### src/rtl/paddle_render.sv
// Paddle renderer: on each accepted draw, optionally erases the paddle, applies one
// clamped move, then redraws it pixel by pixel for a framebuffer writer.
module paddle_render #(
  parameter int         PLAT_W    = 20,
  parameter int         PLAT_H    = 2,
  parameter int         PLAT_Y    = 64,
  parameter int         SCREEN_W  = 160,
  parameter int         STEP      = 1,
  parameter int         INIT_X    = 32,
  parameter int         ERASE_EN  = 1,
  parameter logic [2:0] COLOUR    = 3'b100,
  parameter logic [2:0] BG_COLOUR = 3'b000
) (
  input  logic       clk,
  input  logic       resetn,
  input  logic       draw,
  input  logic       enable,
  input  logic       left,
  input  logic       right,
  output logic [9:0] x,
  output logic [9:0] y,
  output logic [2:0] colour,
  output logic       writeEn,
  output logic [9:0] pos_x,
  output logic       busy,
  output logic       done
);

  localparam logic [2:0] S_IDLE  = 3'd0;
  localparam logic [2:0] S_ERASE = 3'd1;
  localparam logic [2:0] S_MOVE  = 3'd2;
  localparam logic [2:0] S_DRAW  = 3'd3;
  localparam logic [2:0] S_DONE  = 3'd4;

  localparam logic [9:0] MAX_X   = 10'(SCREEN_W - PLAT_W);
  localparam logic [9:0] STEP_V  = 10'(STEP);
  localparam logic [9:0] INIT_V  = 10'(INIT_X);
  localparam logic [9:0] LAST_QX = 10'(PLAT_W - 1);
  localparam logic [9:0] LAST_QY = 10'(PLAT_H - 1);
  localparam logic [9:0] Y0      = 10'(PLAT_Y);

  logic [2:0] state_r;
  logic [9:0] pos_r;
  logic [9:0] qx_r;
  logic [9:0] qy_r;
  logic       mv_l_r;
  logic       mv_r_r;
  logic [9:0] next_pos_s;
  logic       paint_s;

  // Clamped next position; arithmetic stays 10-bit because pos_r never exceeds MAX_X.
  always_comb begin
    next_pos_s = pos_r;
    if (mv_l_r && !mv_r_r) begin
      next_pos_s = (pos_r >= STEP_V) ? (pos_r - STEP_V) : 10'd0;
    end else if (mv_r_r && !mv_l_r) begin
      next_pos_s = ((pos_r + STEP_V) <= MAX_X) ? (pos_r + STEP_V) : MAX_X;
    end else begin
      next_pos_s = pos_r;
    end
  end

  // Pass sequencer, scan counters, latched move request and paddle position.
  always_ff @(posedge clk) begin
    if (!resetn) begin
      state_r <= S_IDLE;
      pos_r   <= INIT_V;
      qx_r    <= 10'd0;
      qy_r    <= 10'd0;
      mv_l_r  <= 1'b0;
      mv_r_r  <= 1'b0;
    end else begin
      case (state_r)
        S_IDLE: begin
          if (draw) begin
            mv_l_r  <= enable & left;
            mv_r_r  <= enable & right;
            state_r <= (ERASE_EN != 0) ? S_ERASE : S_MOVE;
          end
        end
        S_ERASE, S_DRAW: begin
          // Counters return to zero at the end of a scan so x/y idle at the paddle origin.
          if (qx_r == LAST_QX) begin
            qx_r <= 10'd0;
            if (qy_r == LAST_QY) begin
              qy_r    <= 10'd0;
              state_r <= (state_r == S_ERASE) ? S_MOVE : S_DONE;
            end else begin
              qy_r <= qy_r + 10'd1;
            end
          end else begin
            qx_r <= qx_r + 10'd1;
          end
        end
        S_MOVE: begin
          pos_r   <= next_pos_s;
          state_r <= S_DRAW;
        end
        S_DONE: begin
          state_r <= S_IDLE;
        end
        default: begin
          state_r <= S_IDLE;
          qx_r    <= 10'd0;
          qy_r    <= 10'd0;
        end
      endcase
    end
  end

  // Pixel stream and status, decoded from registered state only.
  always_comb begin
    paint_s = (state_r == S_ERASE) || (state_r == S_DRAW);
    writeEn = paint_s;
    x       = pos_r + qx_r;
    y       = Y0 + qy_r;
    colour  = (state_r == S_ERASE) ? BG_COLOUR : COLOUR;
    pos_x   = pos_r;
    busy    = (state_r != S_IDLE);
    done    = (state_r == S_DONE);
  end

endmodule

### config.mk
export PLATFORM = ihp-sg13g2
export DESIGN_NAME = paddle_render
export DESIGN_NICKNAME = d
export VERILOG_FILES = /design/src/rtl/paddle_render.sv
export SDC_FILE = /design/constraint.sdc
export NUM_CORES = 1
export LEC_CHECK = 0
export ABC_AREA = 1
export BUFFER_PORTS_ARGS = -buffer_cell sg13g2_buf_2
export CORE_UTILIZATION = 40
export CTS_CLUSTER_SIZE = 7
export DETAILED_ROUTE_END_ITERATION = 10
export HOLD_SLACK_MARGIN = 0.15
export SLEW_MARGIN = 15
export SYNTH_ARGS = -nofsm -noshare
export SYNTH_HDL_FRONTEND = slang
export SYNTH_SLANG_ARGS = --single-unit
### constraint.sdc
create_clock -name clk -period 2.1 [get_ports clk]
set_clock_uncertainty 0.05 [all_clocks]
set_input_delay 0.21 -clock clk [delete_from_list [all_inputs] [get_ports clk]]
set_output_delay 0.21 -clock clk [all_outputs]
set_load 0.02 [all_outputs]
==> key figures, run 1 <==
Run status
  – Status: finished, final reports clean

Timing
  – Worst hold margin: 0.269 ns
  – F_max: 537 MHz
  – Setup TNS: 0 ns
  – Fin. max-slew vios: 0
  – Max-fanout violation count: 0
  – Final setup margin: 0.237 ns
  – Hold Violations, Final: 0
  – RSZ-0062 raised after global routing: false
  – Slew margin rel.: 85.4%
  – Crit path time final: 1.86 ns
  – Final-report setup violation count: 0
  – Worst-margin pin slew: 0.365 ns
  – Final period util: 88.7%

Drt
  – DRC violations left: 0
  – Post-route Metal2 wirelength: 4430 um
  – Vias: 2,296
  – Metal3 WL: 3750 um
  – Total wire length: 8340 um
  – Wire per inst: 19.5 um
  – DR iter-0 viols: 143
  – Routed wl Metal4: 156 um
  – Antenna-violating nets left: 0
  – TritonRoute pass-1 iters: 4
  – Routed vias/inst: 5.36

Placement
  – Port-buffer cells: 39
  – Placed inst area: 4860 um^2
  – Dpl ws: 0.404 ns
  – Gpl congestion: 0.473
  – Post-DP HPWL: 6660 um
  – Placed Instances: 408

Synthesis
  – Synthesis Warnings: 1
  – Cell taking the most area after synthesis: dfrbpq_1
  – Syn_area_per_cell: 12.7 um^2
  – FF+latch count, synth: 35
  – Post-synth cell types: 29
  – Largest cells by area after synthesis: dfrbpq_1 (40%), nand2_1 (10%), nor2_1 (7.3%)
  – Synth top area share: 39.9%
  – Seq/Total Area, Yosys: 39.9%
  – Synth Cell Area: 4300 um^2
  – Synth Instances: 339

Critical path
  – Crit end category: primary output
  – Critical Path RT: 1.84 ns
  – Crit path kind: flip-flop to primary output
  – R2R setup slack: 0.37 ns
  – CP Launch Type: flip-flop
  – Crit Reg-Reg Startpoint: pos_x[0]$_SDFFE_PN0P_
  – Max FO, Critical Path: 6
  – CP Launch Point: qx_r[0]$_SDFFE_PN0N_
  – Data arrival, critical path: 1.60 ns

Floorplanning
  – Core Footprint: 10,500 um^2
  – Tap Cells: 0
  – Die footprint: 19,200 um^2
  – Io pins: 42
  – DIE WIDTH: 139 um
  – Die Ht: 139 um
  – Std cell rows: 27
  – Starting Density: 40.8%

Global route
  – Vias in the first global route: 2,379
  – Initial antenna violation count: 0
  – Largest net degree at the start of global routing: 9
  – Total GRT Usage: 6.14%
  – First-pass GRT wire length: 13,500 um
  – Grt total ovfl: 0

Clocking
  – Post-CTS Resized: 0
  – Clk slew on worst S/H paths: 0.04 ns
  – Num CTS Buffers: 9
  – CTS root buffer: buf_4
  – CTS tree: built
  – H-tree depth: 3
  – Clk Latency, worst-skew pair: 0.23 ns
  – Clock Sinks: 35
  – Clock Path Buffers: 2

Hold path
  – Hold path start: mv_l_r$_SDFFE_PN0P_
  – Hold crit path type: flip-flop to flip-flop

Power
  – Tot Pwr: 1.53 mW
  – Worst VDD drop: 3.44 mV
  – Pwr dens: 299 nW/um^2
  – Static Leak: 351 nW

Run
  – Max-cap check violation count: 0

Cells and area
  – Final core utilization: 48.5%
  – Share of cells above drive strength 1: 13.3%
  – Nets@finish: 431
  – Fin cells: 428
  – Area Overhead vs Synth: 18.6%
  – Final Cell Area: 5100 um^2
  – Antenna Cells: 0
[cells in the mapped netlist]
| library cell | n |
|---|---|
| a21oi_1 | 22 |
| xnor2_1 | 13 |
| nor2b_1 | 6 |
| inv_1 | 45 |
| nand2_2 | 2 |
| and2_1 | 3 |
| o21ai_1 | 21 |
| nand4_1 | 5 |
| tiehi | 1 |
| a22oi_1 | 2 |
| nand3_1 | 18 |
| and3_1 | 4 |
| xor2_1 | 7 |
| buf_2 | 1 |
| nor2_2 | 4 |
| a21o_1 | 2 |
| nor3_1 | 18 |
| nor3_2 | 1 |
| nor4_1 | 5 |
| buf_1 | 10 |
| nand2b_1 | 3 |
| a221oi_1 | 2 |
| buf_8 | 1 |
| tielo | 1 |
| nand3b_1 | 1 |
| nor2_1 | 43 |
| a21oi_2 | 1 |
| dfrbpq_1 | 35 |
| nand2_1 | 62 |
[sequential cells by signal (all words and copies together), names as in the netlist]
| signal | cells |
|---|---|
| mv_r_r | 1 |
| pos_x | 10 |
| qx_r | 10 |
| qy_r | 10 |
| mv_l_r | 1 |
| state_r | 3 |
[critical path, stage by stage (launching register included)]
cell	delay, ns
dfrbpq_1	0.26
nand2_1	0.11
o21ai_1	0.14
nand2_1	0.07
nand2_1	0.08
nand2_1	0.07
nand3_1	0.06
nand2_1	0.08
a21oi_1	0.12
nand2b_1	0.08
nand2b_1	0.05
nand2_1	0.06
xnor2_1	0.10
buf_2	0.11
[per-layer routing]
layer | vias up | share of wire [%] | global-route usage [%]
Metal1 | 1262 | - | -
Metal2 | 1000 | 53 | 15.1
Metal3 | 34 | 45 | 10.1
Metal4 | 0 | 1.9 | 0
Metal5 | - | 0 | 0
[report_power, final]
group          total, mW  internal [mW]  switching (mW)
logic              0.242         0.0803           0.162
clock network      0.328          0.164           0.163
registers          0.957          0.937          0.0196
[cells by family after synthesis]
kind of cell | synth area share [%]
AOI/OAI and AO/OA | 11.2
xor gates and xnor gates | 6.75
buffers and inverters | 8.14
DFF | 39.9
other | 0.337
and+or+nand+nor | 33.7
[repair_timing]
| item | 4_1_cts | 5_1_grt |
|---|---|---|
| setup endpoints to repair | 0 | 1 |
| hold buffers | 5 | 0 |
| endpoints found under the hold margin | 6 | 0 |
| setup buffers | 0 | 1 |
[layout by cell type, fill, tap and decap left out, types with 3 or more instances in the layout]
master and count:
nand4_1 5, buf_2 40, nand2_1 62, xnor2_1 13
nor2b_1 6, o21ai_1 21, buf_1 7, nand3_1 18
tiehi 35, nor4_1 5, and3_1 4, nor2_2 4
a21oi_1 22, dlygate4sd3_1 5, xor2_1 7, nor2_1 43
dfrbpq_1 35, and2_1 3, nor3_1 18, nand2b_1 3
inv_1 50, buf_4 9
[area by class of cell]
cell class | count | area (um^2)
Fill cell | 676 | 5430
Multi-Input combinational cell | 245 | 2220
Clock buffer | 9 | 131
Clock inverter | 5 | 27.2
Tie cell | 37 | 269
Timing Repair Buffer | 52 | 495
Inverter | 45 | 245
Sequential cell | 35 | 1710
[worst paths after layout]
| check | to | depth (start not counted) |
|---|---|---|
| setup / recovery | x[8] | 13 |
| hold / removal | mv_l_r$_SDFFE_PN0P_ | 2 |
| setup reg to reg | pos_x[7]$_SDFFE_PN0P_ | 13 |
| hold reg to reg | mv_l_r$_SDFFE_PN0P_ | 2 |
(Power assumes the default switching activity.)
==> run 2: changes to the inputs <==
REMOVE_ABC_BUFFERS = 1   (was unset)
==> run 2 against run 1 <==
Worst setup slack got worse by 0.0054 ns. Largest cell class unchanged. Combinational power hardly changed. Count of clock-buffer cells in the layout stayed put. Critical path depth unchanged. Highest routed layer is now Metal5. Non-clock buffer count grew 1. Design area is 0.21% higher.
==> key figures, run 2 (same netlist as run 1, synthesis figures left out) <==
Run status
  – Status: finished, final reports clean

Floorplanning
  – Die Ht: 139 um
  – Std cell rows: 27
  – Io pins: 42
  – Tap Cells: 0
  – Die footprint: 19,200 um^2
  – Starting Density: 40.8%
  – Core Footprint: 10,500 um^2
  – DIE WIDTH: 139 um

Critical path
  – Data arrival, critical path: 1.61 ns
  – Crit path max-delay family: simple AND/OR/NAND/NOR gates
  – CP most frequent cell: nand2_1
  – Cell breakdown of the critical path: nor2_1 -> o21ai_1 -> nand2_1 -> nand2_1 -> nand2_1 -> nand3_1 -> nand2_1 -> a21oi_1 -> nand2b_1 -> nand2b_1 -> nand2_1 -> xnor2_1 -> buf_2
  – Bufs and invs on worst path: 1
  – WP depth: 13
  – Critical-path top delay cell: dfrbpq_1
  – Max incr delay on CP: 0.25 ns
  – Crit path kind: flip-flop to primary output
  – Crit end category: primary output
  – R2R cell count: 13
  – Critical Path RT: 1.84 ns
  – Max FO, Critical Path: 6
  – CP Launch Type: flip-flop

Clocking
  – Clock Path Buffers: 2
  – Clk slew on worst S/H paths: 0.04 ns
  – H-tree depth: 3
  – CTS root buffer: buf_4
  – Clock Sinks: 35
  – Setup bufs post-CTS: 0
  – CTS tree: built
  – Num CTS Buffers: 9
  – Clk Latency, worst-skew pair: 0.22 ns

Timing
  – Worst-margin pin slew: 0.381 ns
  – Hold Violations, Final: 0
  – Crit path time final: 1.87 ns
  – Final period util: 89.0%
  – RSZ-0062 raised after global routing: false
  – F_max: 535 MHz
  – Final-report setup violation count: 0
  – Fin. max-slew vios: 0
  – Slew margin rel.: 84.8%
  – Setup TNS: 0 ns
  – Max-fanout violation count: 0
  – Final setup margin: 0.231 ns

Drt
  – Total wire length: 8290 um
  – Wire per inst: 19.3 um
  – TritonRoute pass-1 iters: 4
  – Antenna-violating nets left: 0
  – Vias: 2,299
  – DR iter-0 viols: 103
  – Routed vias/inst: 5.36
  – DRC violations left: 0

Cells and area
  – Antenna Cells: 0
  – Area Overhead vs Synth: 18.9%
  – Most frequent cells in the layout: nand2_1 (62), inv_1 (50), nor2_1 (43), buf_2 (39), tiehi (35)
  – Final Cell Area: 5110 um^2
  – Most common cell after layout, fill and taps aside: nand2_1
  – Final core utilization: 48.6%
  – Fin cells: 429
  – Share of cells above drive strength 1: 13.8%
  – Nets@finish: 432

Global route
  – Total GRT Usage: 6.13%
  – First-pass GRT wire length: 13,500 um
  – Vias in the first global route: 2,301
  – Grt total ovfl: 0
  – Initial antenna violation count: 0
  – Largest net degree at the start of global routing: 9

Placement
  – Post-DP HPWL: 6710 um
  – Placed inst area: 4870 um^2
  – Port-buffer cells: 39
  – Gpl congestion: 0.483
  – Dpl ws: 0.410 ns
  – Placed Instances: 410

Power
  – Int Pwr: 1.18 mW
  – Clock power frac: 21.0%
  – Switching Power: 0.337 mW
  – Static Leak: 353 nW
  – Logic pwr share: 16.0%
  – Worst VDD drop: 3.20 mV
  – Switch share: 22.2%
  – Seq pwr share: 63.0%
  – Pwr dens: 297 nW/um^2

Run
  – Max-cap check violation count: 0

Hold path
  – Hold crit path type: flip-flop to flip-flop
  – Hold path depth: 2
==> run 2: cell types whose count changed in the layout (fill, tap and decap cells not counted), sizes merged <==
| cell | delta |
|---|---|
| buf | +1 |
==> run 2: area by class of cell <==
| class | count | area [um^2] |
|---|---|---|
| clock buffer | 9 | 131 |
| clock inverter | 5 | 27.2 |
| fill | 673 | 5420 |
| inverter | 45 | 245 |
| multi-input combinational | 245 | 2220 |
| sequential | 35 | 1720 |
| tie | 37 | 269 |
| timing repair buffer | 53 | 501 |
==> run 2: worst register-to-register path: stages, from the launching register on <==
cell and delay, ns:
dfrbpq_2 0.22, nor2_1 0.11, inv_1 0.10, nor2_1 0.10
nand2_1 0.12, nor2_2 0.11, inv_1 0.05, nor2_1 0.08
inv_1 0.07, nor2_2 0.07, a21oi_2 0.11, buf_1 0.14
a221oi_1 0.17, nor2_1 0.06
==> run 2: layer usage <==
layer | up-vias | global-route usage [%] | share of wire, % | wire length [um]
Metal2 | 993 | 15.6 | 53 | 4360
Metal5 | - | 0 | 0.34 | 28
Metal3 | 41 | 9.66 | 45 | 3740
Metal4 | 2 | 0 | 1.9 | 161
Metal1 | 1263 | - | - | -
==> run 2: repair_timing <==
action	4_1_cts	5_1_grt
hold buffers	5	0
hold endpoints to repair	5	0
endpoints found under the setup margin	0	2
gates resized for setup	0	3
==> run 2: worst paths after layout <==
kind	start	endpoint	slack, ns
worst max-delay path	qx_r[1]$_SDFFE_PN0N_	x[8]	0.23
worst min-delay path	mv_l_r$_SDFFE_PN0P_	mv_l_r$_SDFFE_PN0P_	0.26
worst max register to register	pos_x[0]$_SDFFE_PN0P_	pos_x[7]$_SDFFE_PN0P_	0.43
worst min register to register	mv_l_r$_SDFFE_PN0P_	mv_l_r$_SDFFE_PN0P_	0.26
==> run 2: metrics by stage <==
stage                     power (mW)  hold WS, ns
after floorplan                 1.12        0.233
after global placement          1.20        0.249
after detailed placement        1.20        0.258
after CTS                       1.53        0.269
after global routing            1.60        0.284
final                           1.52        0.262
==> run 2: power groups by stage <==
| stage | Sequential (mW) | Clock, mW | Combinational (mW) |
|---|---|---|---|
| 6_report | 0.958 | 0.320 | 0.243 |
| 5_1_grt | 0.959 | 0.364 | 0.274 |
| 4_1_cts | 0.956 | 0.334 | 0.244 |
| 3_5_place_dp | 0.967 | 0 | 0.237 |
| 3_3_place_gp | 0.966 | 0 | 0.235 |
| 2_1_floorplan | 0.968 | 0 | 0.154 |
==> run 3: changes to the inputs <==
PLACE_DENSITY_LB_ADDON = 0.05   (was unset)
clock period = 1.6 ns   (was 2.1 ns; I/O delays follow)
==> run 3 against run 2 <==
The flow now finishes with violations (setup timing). Critical endpoint is now pos_x[1]$_SDFFE_PN0P_. Die area stayed put. Critical path type is now flip-flop to flip-flop. Worst setup slack lost 0.27 ns. Hold slack got worse by 0.042 ns.
==> key figures, run 3 (same netlist as run 1, synthesis figures left out) <==
Run status
  – Status: finished, violations left
  – Violated checks: setup timing

Cells and area
  – Share of cells above drive strength 1: 17.9%
  – Fin cells: 481
  – Nets@finish: 484
  – Most frequent cells in the layout: nand2_1 (56), buf_1 (56), inv_1 (49), buf_2 (42), nor2_1 (37)
  – Antenna Cells: 0
  – Area Overhead vs Synth: 30.6%

Timing
  – Fin. max-slew vios: 0
  – Max-fanout violation count: 0
  – Final period util: 102%
  – Final-report setup violation count: 4
  – Crit path time final: 1.64 ns
  – Worst-margin pin slew: 0.245 ns
  – RSZ-0062 raised after global routing: true
  – Final setup margin: -0.0372 ns
  – Slew margin rel.: 90.2%
  – Hold Violations, Final: 0
  – F_max: 611 MHz

Power
  – Logic pwr share: 17.8%
  – Int Pwr: 1.58 mW
  – Seq pwr share: 60.8%
  – Worst VDD drop: 9.11 mV
  – Static Leak: 326 nW
  – Switching Power: 0.479 mW
  – Clock power frac: 21.4%
  – Tot Pwr: 2.06 mW
  – Switch share: 23.3%
  – Pwr dens: 366 nW/um^2

Drt
  – Routed wl Metal4: 270 um
  – DR iter-0 viols: 106
  – Wire per inst: 19.5 um
  – Vias: 2,474
  – Metal3 WL: 4170 um
  – Post-route Metal2 wirelength: 4940 um
  – Antenna-violating nets left: 0
  – DRC violations left: 0
  – Routed vias/inst: 5.14
  – TritonRoute pass-1 iters: 4
  – Total wire length: 9390 um

Floorplanning
  – Tap Cells: 0
  – Core Footprint: 10,500 um^2
  – Starting Density: 40.8%
  – Die Ht: 139 um
  – Std cell rows: 27
  – Die footprint: 19,200 um^2
  – DIE WIDTH: 139 um
  – Io pins: 42

Global route
  – Initial antenna violation count: 0
  – Total GRT Usage: 6.85%
  – First-pass GRT wire length: 14,900 um
  – Vias in the first global route: 2,488
  – Grt total ovfl: 0
  – Largest net degree at the start of global routing: 9

Critical path
  – Max FO, Critical Path: 4
  – Max incr delay on CP: 0.19 ns
  – Data arrival, critical path: 1.69 ns
  – R2R setup slack: -0.04 ns
  – Cell breakdown of the critical path: buf_1 -> buf_1 -> nand3_1 -> nor2_2 -> nand4_1 -> nor2_1 -> nand3_1 -> o21ai_1 -> nand2_2 -> nand3_1 -> nand3_1 -> a21oi_1
  – Crit path kind: flip-flop to flip-flop
  – CP most frequent cell: nand3_1
  – Crit end category: flip-flop
  – CP Launch Type: flip-flop
  – Critical-path top delay cell: dfrbpq_2
  – Crit path max-delay family: simple AND/OR/NAND/NOR gates
  – Critical Path RT: 1.65 ns
  – Bufs and invs on worst path: 2

Placement
  – Port-buffer cells: 39
  – Dpl ws: -0.0253 ns
  – Gpl congestion: 0.490
  – Post-DP HPWL: 7220 um
  – Placed Instances: 432

Clocking
  – CTS tree: built
  – H-tree depth: 3
  – Clock Sinks: 35
  – Clock Path Buffers: 2
  – Clk slew on worst S/H paths: 0.04 ns
  – CTS root buffer: buf_4
  – Num CTS Buffers: 9
  – Clk Latency, worst-skew pair: 0.23 ns

Run
  – Max-cap check violation count: 0

Hold path
  – Hold crit path type: input port to flip-flop
==> run 3: what timing repair did <==
action                                  4_1_cts  5_1_grt
endpoints found under the hold margin         5        0
hold buffers                                  5        0
endpoints found under the setup margin        4       17
gates resized for setup                      11       19
pin swaps                                     6       13
setup buffers                                14       20
cloned                                        0        0
==> run 3: metal layers <==
layer	up-vias	share of wire, %	GRT usage, %
Metal1	1365	-	-
Metal3	41	44	11.1
Metal5	-	0	0
Metal2	1068	53	17.0
Metal4	0	2.9	0
==> run 3: stage by stage <==
step	cell area, um^2	hold slack [ns]	utilization, %	TNS, ns
3_3_place_gp	5030	0.246	47.8	0
6_report	5620	0.221	53.4	-0.0814
2_1_floorplan	4450	0.197	-	0
5_1_grt	5620	0.236	53.4	-1.27
4_1_cts	5420	0.220	51.4	-0.0131
3_5_place_dp	5030	0.245	47.8	-0.0253
==> run 3: worst register-to-register path: cells and delay by family, from the launching register on <==
kind	cells	stage delay (ns)
buf+inv	2	0.16
compound gates	2	0.24
flops	1	0.19
simple gates	8	0.87
==> run 3: power by group through the flow <==
stage / sequential, mW / clock (mW) / combinational (mW)
floorplan: 1.27 / 0 / 0.202
global placement: 1.26 / 0 / 0.336
detailed placement: 1.26 / 0 / 0.337
CTS: 1.25 / 0.459 / 0.351
global route: 1.25 / 0.495 / 0.411
finish: 1.25 / 0.440 / 0.367
==> run 3: path summary, 6_finish.rpt <==
kind / from / end / cells after the start
worst max-delay path: pos_x[0]$_SDFFE_PN0P_ / pos_x[1]$_SDFFE_PN0P_ / 12
worst min-delay path: draw / state_r[0]$_SDFFE_PN0P_ / 5
worst max register to register: pos_x[0]$_SDFFE_PN0P_ / pos_x[1]$_SDFFE_PN0P_ / 12
worst min register to register: mv_l_r$_SDFFE_PN0P_ / mv_l_r$_SDFFE_PN0P_ / 2
==> run 3: area by class of cell <==
cell class	count	area (um^2)
inverter	45	247
tie	37	269
clock inverter	5	27.2
sequential	35	1730
multi-input combinational	245	2300
timing repair buffer	105	916
fill	662	4910
clock buffer	9	131
